**src/rtl/oam_dma_controller.sv**
```systemverilog
// OAM DMA sequencer: halts the CPU, then copies one page of CPU memory to the
// PPU OAMDATA port as GET-aligned read/write pairs.
module oam_dma_controller #(
    parameter logic [15:0] OAM_DATA_ADDR = 16'h2004,
    parameter int          TRANSFER_LEN  = 256
) (
    input  logic        i_clk,
    input  logic        i_reset_n,
    input  logic        i_ce,
    input  logic        i_dma_start,
    input  logic [7:0]  i_dma_page,
    input  logic        i_cpu_halted,
    input  logic [7:0]  i_bus_data,
    output logic        o_cpu_rdy,
    output logic        o_bus_request,
    output logic [15:0] o_bus_address,
    output logic        o_bus_rw,
    output logic [7:0]  o_bus_data,
    output logic        o_busy
);

    typedef enum logic [2:0] {
        S_IDLE  = 3'd0,
        S_HALT  = 3'd1,
        S_ALIGN = 3'd2,
        S_READ  = 3'd3,
        S_WRITE = 3'd4
    } state_t;

    localparam logic [7:0] LAST_IDX = 8'(TRANSFER_LEN - 1);

    state_t      state_q, state_d;
    logic [7:0]  page_q, page_d;
    logic [7:0]  index_q, index_d;
    logic        parity_q, parity_d;
    logic [7:0]  data_q, data_d;
    logic        rdy_q, rdy_d;
    logic        req_q, req_d;
    logic [15:0] addr_q, addr_d;
    logic        rw_q, rw_d;
    logic        busy_q, busy_d;

    // Next-state logic; bus outputs are derived from the next state so they are registered
    always_comb begin
        state_d  = state_q;
        page_d   = page_q;
        index_d  = index_q;
        parity_d = parity_q;
        data_d   = data_q;
        rdy_d    = rdy_q;
        req_d    = req_q;
        addr_d   = addr_q;
        rw_d     = rw_q;
        busy_d   = busy_q;
        if (i_ce) begin
            parity_d = ~parity_q;
            case (state_q)
                S_IDLE: begin
                    if (i_dma_start) begin
                        page_d  = i_dma_page;
                        index_d = 8'd0;
                        state_d = S_HALT;
                    end else begin
                        state_d = S_IDLE;
                    end
                end
                S_HALT: begin
                    // Parity 1 now means the following cycle is a GET, so reads can start
                    if (i_cpu_halted) begin
                        if (parity_q) begin
                            state_d = S_READ;
                        end else begin
                            state_d = S_ALIGN;
                        end
                    end else begin
                        state_d = S_HALT;
                    end
                end
                S_ALIGN: state_d = S_READ;
                S_READ: begin
                    data_d  = i_bus_data;
                    state_d = S_WRITE;
                end
                S_WRITE: begin
                    if (index_q == LAST_IDX) begin
                        state_d = S_IDLE;
                    end else begin
                        index_d = index_q + 8'd1;
                        state_d = S_READ;
                    end
                end
                default: state_d = S_IDLE;
            endcase

            case (state_d)
                S_IDLE: begin
                    rdy_d  = 1'b1;
                    busy_d = 1'b0;
                    req_d  = 1'b0;
                    rw_d   = 1'b1;
                    addr_d = 16'h0000;
                end
                S_HALT, S_ALIGN: begin
                    rdy_d  = 1'b0;
                    busy_d = 1'b1;
                    req_d  = 1'b0;
                    rw_d   = 1'b1;
                    addr_d = 16'h0000;
                end
                S_READ: begin
                    rdy_d  = 1'b0;
                    busy_d = 1'b1;
                    req_d  = 1'b1;
                    rw_d   = 1'b1;
                    addr_d = {page_d, index_d};
                end
                S_WRITE: begin
                    rdy_d  = 1'b0;
                    busy_d = 1'b1;
                    req_d  = 1'b1;
                    rw_d   = 1'b0;
                    addr_d = OAM_DATA_ADDR;
                end
                default: begin
                    rdy_d  = 1'b1;
                    busy_d = 1'b0;
                    req_d  = 1'b0;
                    rw_d   = 1'b1;
                    addr_d = 16'h0000;
                end
            endcase
        end else begin
            state_d = state_q;
        end
    end

    // State and output registers
    always_ff @(posedge i_clk or negedge i_reset_n) begin
        if (!i_reset_n) begin
            state_q  <= S_IDLE;
            page_q   <= 8'd0;
            index_q  <= 8'd0;
            parity_q <= 1'b0;
            data_q   <= 8'd0;
            rdy_q    <= 1'b1;
            req_q    <= 1'b0;
            addr_q   <= 16'h0000;
            rw_q     <= 1'b1;
            busy_q   <= 1'b0;
        end else begin
            state_q  <= state_d;
            page_q   <= page_d;
            index_q  <= index_d;
            parity_q <= parity_d;
            data_q   <= data_d;
            rdy_q    <= rdy_d;
            req_q    <= req_d;
            addr_q   <= addr_d;
            rw_q     <= rw_d;
            busy_q   <= busy_d;
        end
    end

    assign o_cpu_rdy     = rdy_q;
    assign o_bus_request = req_q;
    assign o_bus_address = addr_q;
    assign o_bus_rw      = rw_q;
    assign o_bus_data    = data_q;
    assign o_busy        = busy_q;

endmodule

```
**config.mk**
```make
export PLATFORM = asap7
export DESIGN_NAME = oam_dma_controller
export DESIGN_NICKNAME = d
export VERILOG_FILES = /design/src/rtl/oam_dma_controller.sv
export SDC_FILE = /design/constraint.sdc
export NUM_CORES = 1
export LEC_CHECK = 0
export ABC_AREA = 1
export BUFFER_PORTS_ARGS = -buffer_cell BUFx2_ASAP7_75t_R
export CAP_MARGIN = 15
export CORE_MARGIN = 1.5
export CORE_UTILIZATION = 23
export CORNER = TC
export CTS_BUF_LIST = BUFx2_ASAP7_75t_R BUFx4_ASAP7_75t_R BUFx8_ASAP7_75t_R
export DETAILED_ROUTE_END_ITERATION = 12
export HOLD_SLACK_MARGIN = 3.0
export PLACE_DENSITY_LB_ADDON = 0.3
export SLEW_MARGIN = 10
export SYNTH_ARGS = -nofsm -noshare
export SYNTH_HDL_FRONTEND = slang
export SYNTH_SLANG_ARGS = --single-unit
export TNS_END_PERCENT = 10
```
**constraint.sdc**
```tcl
# times in ps, capacitances in fF
create_clock -name i_clk -period 250 [get_ports i_clk]
set_clock_uncertainty 20 [all_clocks]
set_input_delay 25 -clock i_clk [delete_from_list [all_inputs] [get_ports i_clk]]
set_output_delay 25 -clock i_clk [all_outputs]
set_load 3 [all_outputs]
```
## Word-level counts from Yosys, hierarchy flattened

Index checks and enable logic that the tools add are counted.

- Logic and storage cells: 41
- Input port bits: 21
- Register bits after elaboration: 48
- Output and inout port bits: 28

- Equal/unequal tests: 9
- Reductions and logical operators: 4
- $add $sub $neg: 1
- Bitwise logic cells: 1
- Multiplexer cells: 16

Operator list:

| kind | count |
|---|---|
| two-way mux 8 bit | 4 |
| one-hot mux 16 bit (2 select lines) | 1 |
| one-hot mux 8 bit (2 select lines) | 1 |
| one-hot mux 3 bit (5 select lines) | 1 |
| equality test 3 x 2 -> 1 bit, second input constant | 4 |
| adder 8 x 1 -> 8 bit, second input constant | 1 |
| equality test 8 bit, second input constant | 1 |
| equality test 3 x 1 -> 1 bit, second input constant | 2 |
| equality test 3 bit, second input constant | 2 |
| two-way mux 1 bit | 6 |
| two-way mux 3 bit | 2 |
| OR reduction 4 bit | 1 |
| zero test 3 bit | 1 |
| two-way mux 2 bit | 1 |
| AND reduction 2 bit | 1 |
| OR reduction 2 bit | 1 |
| NOT 1 bit | 1 |

## Logic depth before layout (Yosys ltp)

Gate-level depths: netlist (run 1).

- Depth in word-level cells: 7
- Depth in mapped cells: 9
- Gate-level depth less buffers: 7

## Worst setup path after synthesis (run 1)

OpenSTA, ideal clock, no wires.

- Path type: flip-flop to flip-flop
- Start point: register state_q[1]
- End point: register addr_q[14], in the netlist o_bus_address[14]
- Setup slack: -34.4 ps
- Data arrival time: 241.0 ps
- Clock period less this slack: 284.4 ps
- Stages on the path, launching flop included: 9
- Required time: 206.5 ps
- Path buffers: 1
- Setup time: 23.5 ps
- Path through: DFFASRHQNx1 -> NAND2x2 -> INVx2 -> AND2x4 -> INVx3 -> BUFx3 -> OAI21x1 -> AO21x1 -> OAI21x1

- Word-level cells in the longest chain between the ends: 5
- Elaborated cells on any way between the ends: 11
- Classes of those cells: 6 x eq/ne; 4 x mux; 1 x reduce/logical

RTL lines:

| element | line | source |
|---|---|---|
| start, declared | 32 | `state_t state_q, state_d;` |
| start signal, assigned | 151 | `state_q <= state_d;` |
| equality test 3 bit, or another cell as far along | 57 | `case (state_q)` |
| one-hot mux 3 bit (5 select lines) | 57 |  |
| two-way mux 3 bit | 55 | `if (i_ce) begin` |
| equality test 3 bit or equality test 3 x 2 -> 1 bit (tied branches) | 95 | `case (state_d)` |
| one-hot mux 16 bit (2 select lines) (*) | 95 |  |
| end signal, assigned | 158 | `addr_q <= addr_d;` |
| end, declared | 39 | `logic [15:0] addr_q, addr_d;` |

Mark *: on every way between the ends. The rest lies on a longest branch, timed or not. The select of a mux whose other input is x is not followed.
A chain may end at the register's enable or synchronous reset.

## Worst setup path in the final report (run 1)

- Start point: register state_q[2]
- End point: register addr_q[7], in the netlist o_bus_address[7]

The elaborated chain is that of the path after synthesis.

==> results of run 1 <==
## power breakdown
group	switching (mW)	total [mW]	internal (mW)
Clock	0.0710	0.112	0.0415
Combinational	0.292	0.532	0.240
Sequential	0.0598	0.368	0.308
## per-stage QoR
stage	std cells	hold slack (ps)	TNS, ps	total power [mW]	area [sq um]
after floorplan	303	-21.7	-575	0.758	39.9
after global placement	469	29.6	-213	0.899	48.2
after detailed placement	469	29.6	-295	0.902	48.2
after CTS	524	3.78	-235	1.02	52.4
after global routing	525	3.96	-538	1.06	52.5
final	525	3.78	-260	1.01	52.5
## repair_timing
item,4_1_cts,5_1_grt
gates resized for setup,2,2
setup endpoints to repair,38,42
hold buffers,48,1
hold endpoints to repair,62,1
pin swaps,16,4
## flip-flops by register name, summed over array words and instances, names as in the netlist
signal         count
o_bus_data         8
parity_q           1
o_bus_address     16
o_cpu_rdy          1
index_q            8
o_bus_rw           1
o_bus_request      1
page_q             8
o_busy             1
state_q            3
## layout make-up
class	count	area, sq um
clock buffers	6	0.583
clock inverters	1	0.0583
fillers	779	106
inverters	43	2.00
multi-input cells	151	16.1
flip-flops and latches	48	18.2
well taps	92	2.68
tie cells	48	2.10
repair buffers	136	10.8
## logic make-up after synthesis
family                    synth area share [%]
AOI/OAI and AO/OA                         26.2
xor gates and xnor gates                  1.28
buffers and inverters                     8.83
DFF                                       48.3
other                                    0.116
and+or+nand+nor                           15.3
## worst max-delay path, stage by stage (launching register included)
cell and delay [ps]:
DFFASRHQNx1 85, AND2x2 37, AND2x4 24, AO21x1 27, AOI21x1 18, BUFx6f 27
OAI22x1 16
## path summary, 6_finish.rpt
kind	cells after the start	startpoint	endpoint
setup / recovery	6	state_q[2]	o_bus_address[7]
hold / removal	5	i_dma_start	index_q[4]
setup reg to reg	6	state_q[2]	o_bus_address[7]
hold reg to reg	1	page_q[3]	page_q[3]
max in group asynchronous	5	i_reset_n	o_cpu_rdy
min in group asynchronous	5	i_reset_n	o_bus_address[14]
## Yosys cell counts, types with 2 or more instances
master        n  area [sq um]
INVx1        40          1.75
OA21x2        2         0.204
XNOR2x2       2         0.321
BUFx2         6         0.437
BUFx6f        2         0.292
BUFx3         3         0.262
INVx3         2         0.146
NAND2x1      22          1.92
DFFASRHQNx1  48          18.2
NOR2x2        4         0.583
NAND2x2       4         0.583
OAI21x1      53          6.18
AND3x1        3         0.262
AOI21x1      10          1.17
NOR2x1       14          1.22
AND2x2        6         0.525
AO21x1       23          2.01
## cell usage in the layout, fill, tap and decap left out, types with 6 or more instances in the layout
master	netlist	routed
OAI21x1	53	53
BUFx2	6	98
DFFASRHQNx1	48	48
NAND2x1	22	22
BUFx3	3	34
NOR2x1	14	14
INVx1	40	39
TIEHIx1	1	48
AO21x1	23	22
AND2x2	6	6
AOI21x1	10	10
## metal layers
layer | GRT usage [%] | share of wire, %
M2 | 9.01 | 40
M7 | 0 | 0
M6 | 0 | 0
M5 | 1.26 | 3.4
M4 | 2.12 | 7.8
M3 | 8.44 | 49
==> results.md, run 1 <==
* Placer congestion estimate at 0.526
* CTS root buffer: BUFx4
* Grt total ovfl at 0
* Nature of the critical path startpoint: register
* Post-route clock period utilization at 106%
* Row cnt at 46
* Vias per std cell at 5.25
* Worst slew margin at 63.4%
* # DRC at 0
* PortBufs at 48
* YS warnings at 1
* Unique cell type count in the Yosys netlist at 29
* Final Setup Violations at 27
* Die Y at 15.8 um
* DRT iter0 DRCs at 30
* R2R setup slack at -15 ps
* CTS sink count at 48
* Core ar. at 158 sq um
* Min-delay worst type: in2reg
* Routed wire length per instance at 1.55 um
* CP arrival at 298 ps
* Crit-path max FO at 12
* Worst Max-Slew Pin Slew at 117 ps
* Avg Cell Area, Syn at 0.147 sq um
* Minimum clock period after layout at 265 ps
* H-Tree Depth at 2
* Maximum vdd ir drop at 3.23 mV
* Final Hold Viols at 0
* Post-synth ARST share at 100%
* Reg clk slew, reported paths at 26 ps
* Leakage power at 38.4 nW
* Worst-skew pair later-pin latency at 59 ps
* Final wirelength at 812 um
* Synth-to-Final Area Change at 39.5%
* Diode count at 0
* Ports at 49
* CTS tree: built
* Final HPWL DP at 617 um
* Mapped Cells at 256
* Number of global-route vias before repair at 2803
* CP endpoint kind: register
* Data required, critical path at 283 ps
* Unrepaired setup endpoints after global routing: yes
* FMAX at 3770 MHz
* Largest net degree at the start of global routing at 26
* Starting Density at 23.8%
* PD cells at 19300 mW/mm^2
* Status: finished, violations left
* Die W at 15.8 um
* Total number of vias at 2754
* Pre-Repair DR Iteration Count at 2
* ANT nets after route at 0
* Share of layout cells above drive strength 1 at 39.5%
* Post-synth top flop: DFFASRHQNx1
* Max Slew Vio Count at 0
* Post-CTS Setup Bufs at 0
* Syn Std Cell Area at 37.6 sq um
* Total CTS buffers at 5
* Failing checks: setup timing
* Max Cap Violations at 0
* Final-stage net count at 454
* M2 WL at 323 um
* WL M4 at 63 um
* WL M3 at 397 um
* Post-route setup slack at -15.3 ps
* Setup CP Type: reg2reg
* Fin util at 33.2%
* Global-route wire length before repair at 1.34 mm
* Pre-CTS WS at -14.3 ps
* Longest Clk Path Bufs at 2
* GR Util All Layers at 4.27%
* #FFs+latches synth at 48
* Sequential area share after synthesis at 48.3%
* Die Area at 249 sq um
No activity file was read; power rests on OpenSTA's default activity.
==> run 2, diff against run 1 <==
- CORE_UTILIZATION: 23 -> 35
==> run 2 against run 1 <==
  * The run still ends with setup timing unresolved
  * Via count grew 1.9%
  * Register-to-register slack lost 2 ps
  * Sequential cell count is the same
  * Sequential share of layout area shrank 0.51 points
  * Critical endpoint is now o_bus_request
  * Highest routed layer unchanged
==> results.md, run 2 (synthesized netlist as in run 1, its figures left out) <==
* Status: finished, violations left
* Failing checks: setup timing
* CTS root buffer: BUFx2
* Max Slew Vio Count at 0
* CTS sink count at 48
* Commonest non-fill, non-tap cell in the layout: BUFx2
* Final Hold Viols at 0
* R2R depth at 6
* Max Cap Violations at 0
* Min-delay worst type: in2async
* Pre-CTS WS at -12.7 ps
* Slowest library cell on the worst path: DFFASRHQNx1
* Nature of the critical path startpoint: register
* Longest Clk Path Bufs at 2
* Part of the power in combinational logic at 54.8%
* Worst-skew pair later-pin latency at 58 ps
* Vias per std cell at 5.44
* Largest net degree at the start of global routing at 22
* Row cnt at 37
* Seq pwr share at 34.5%
* Minimum clock period after layout at 268 ps
* Cell breakdown of the critical path: BUFx3 > OR3x1 > NAND2x2 > AOI21x1 > BUFx6f > AOI22x1
* Global-route wire length before repair at 1.25 mm
* WL M4 at 53 um
* Diode count at 0
* Worst slew margin at 80.6%
* Pre-Repair DR Iteration Count at 2
* Ports at 49
* Share of layout cells above drive strength 1 at 41.2%
* Sw Ratio at 41.4%
* Final HPWL DP at 553 um
* Post-layout instance area at 53.3 sq um
* WL M3 at 374 um
* Crit-path max FO at 7
* DRT iter0 DRCs at 59
* Cell family contributing the most delay on the critical path: flip-flops
* Post-route clock period utilization at 107%
* Psw at 437 uW
* Fin util at 51.7%
* Unrepaired setup endpoints after global routing: yes
* Maximum vdd ir drop at 6.02 mV
* Final setup TNS at -312 ps
* Reg clk slew, reported paths at 42 ps
* FMAX at 3740 MHz
* M2 WL at 305 um
* Final-stage net count at 462
* Total number of vias at 2806
* Placer congestion estimate at 0.516
* Area after DPL at 47.8 sq um
* Final wirelength at 761 um
* Commonest cells after routing, fill and taps aside: BUFx2 (102), OAI21x1 (53), DFFASRHQNx1 (48), TIEHIx1 (48), BUFx3 (40)
* ANT nets after route at 0
* Flip-flop count of the largest register after layout at 16
* Leakage power at 40.8 nW
* R2R setup slack at -18 ps
* PortBufs at 48
* Crit path buf inv count at 2
* Grt total ovfl at 0
* # DRC at 0
* Routed wire length per instance at 1.47 um
* Worst R2R End: o_bus_request
* CTS tree: built
* Core ar. at 103 sq um
* Clk pwr share at 10.7%
* Post-route setup slack at -17.6 ps
* Synth-to-Final Area Change at 41.6%
* Data required, critical path at 268 ps
* H-Tree Depth at 2
* Worst reg2reg startpoint: state_q[1]
* CP endpoint kind: register
* Crit path largest cell delay at 81 ps
* Internal power at 618 uW
* Number of global-route vias before repair at 2751
* Setup CP Type: reg2reg
* PD cells at 19800 mW/mm^2
* Starting Density at 36.5%
* GR Util All Layers at 5.29%
* Total CTS buffers at 5
* Final Setup Violations at 29
* Worst Max-Slew Pin Slew at 62.1 ps
* CP arrival at 286 ps
* Die Area at 179 sq um
* Die Y at 13.4 um
* Die W at 13.4 um
[run 2: how the worst max path moves through the flow]
stage	from	to	depth (start not counted)	slack, ps
2_1_floorplan	state_q[1]	o_bus_address[0]	8	-31
3_3_place_gp	state_q[0]	o_bus_address[4]	7	-9
6_report	state_q[1]	o_bus_request	6	-18
3_5_place_dp	state_q[0]	o_bus_address[4]	7	-13
5_1_grt	state_q[0]	o_bus_address[5]	7	-25
4_1_cts	state_q[1]	o_bus_address[15]	6	-18
[run 2: area by class of cell]
class / instances / area (sq um)
timing repair buffer: 144 / 11.8
inverter: 43 / 2.00
multi-input combinational: 151 / 16.4
tie: 48 / 2.10
fill: 573 / 49.7
sequential: 48 / 18.2
clock inverter: 1 / 0.0875
clock buffer: 7 / 0.612
tap: 74 / 2.16
[run 2: metal layers]
metal | part of all wire [%] | track usage (%) | up-vias
M1 | - | - | 1130
M2 | 40 | 11.6 | 1528
M3 | 49 | 10.7 | 114
M4 | 7.0 | 1.79 | 34
M5 | 3.7 | 1.66 | 0
M6 | 0 | 0 | 0
M7 | 0 | 0 | -
[run 2: worst reg2reg max path: cells and delay by family (launching register included)]
kind / cells / stage delay (ps)
flip-flops: 1 / 81
buffers and inverters: 2 / 59
AO/OA/AOI/OAI: 2 / 37
AND/OR/NAND/NOR: 2 / 53
[run 2: through the flow]
stage               hold WS, ps  power [mW]  instances
floorplan                 -21.7       0.758        303
global placement           16.8       0.893        451
detailed placement         16.7       0.898        451
CTS                        5.66        1.04        513
global route               5.91        1.10        516
finish                     7.46        1.06        516
[run 2: timing repair]
action / in CTS / in global routing
gates resized for setup: 4 / 7
cloned: 1 / 0
setup buffers: 5 / 3
endpoints found under the hold margin: 82 / 0
hold buffers: 48 / 0
pin swaps: 23 / 12
endpoints found under the setup margin: 41 / 39
[run 2: power by group through the flow]
stage	clock [mW]	sequential [mW]	combinational (mW)
floorplan	0	0.373	0.385
global placement	0	0.375	0.519
detailed placement	0	0.375	0.523
CTS	0.116	0.364	0.562
global route	0.122	0.369	0.607
finish	0.113	0.364	0.578
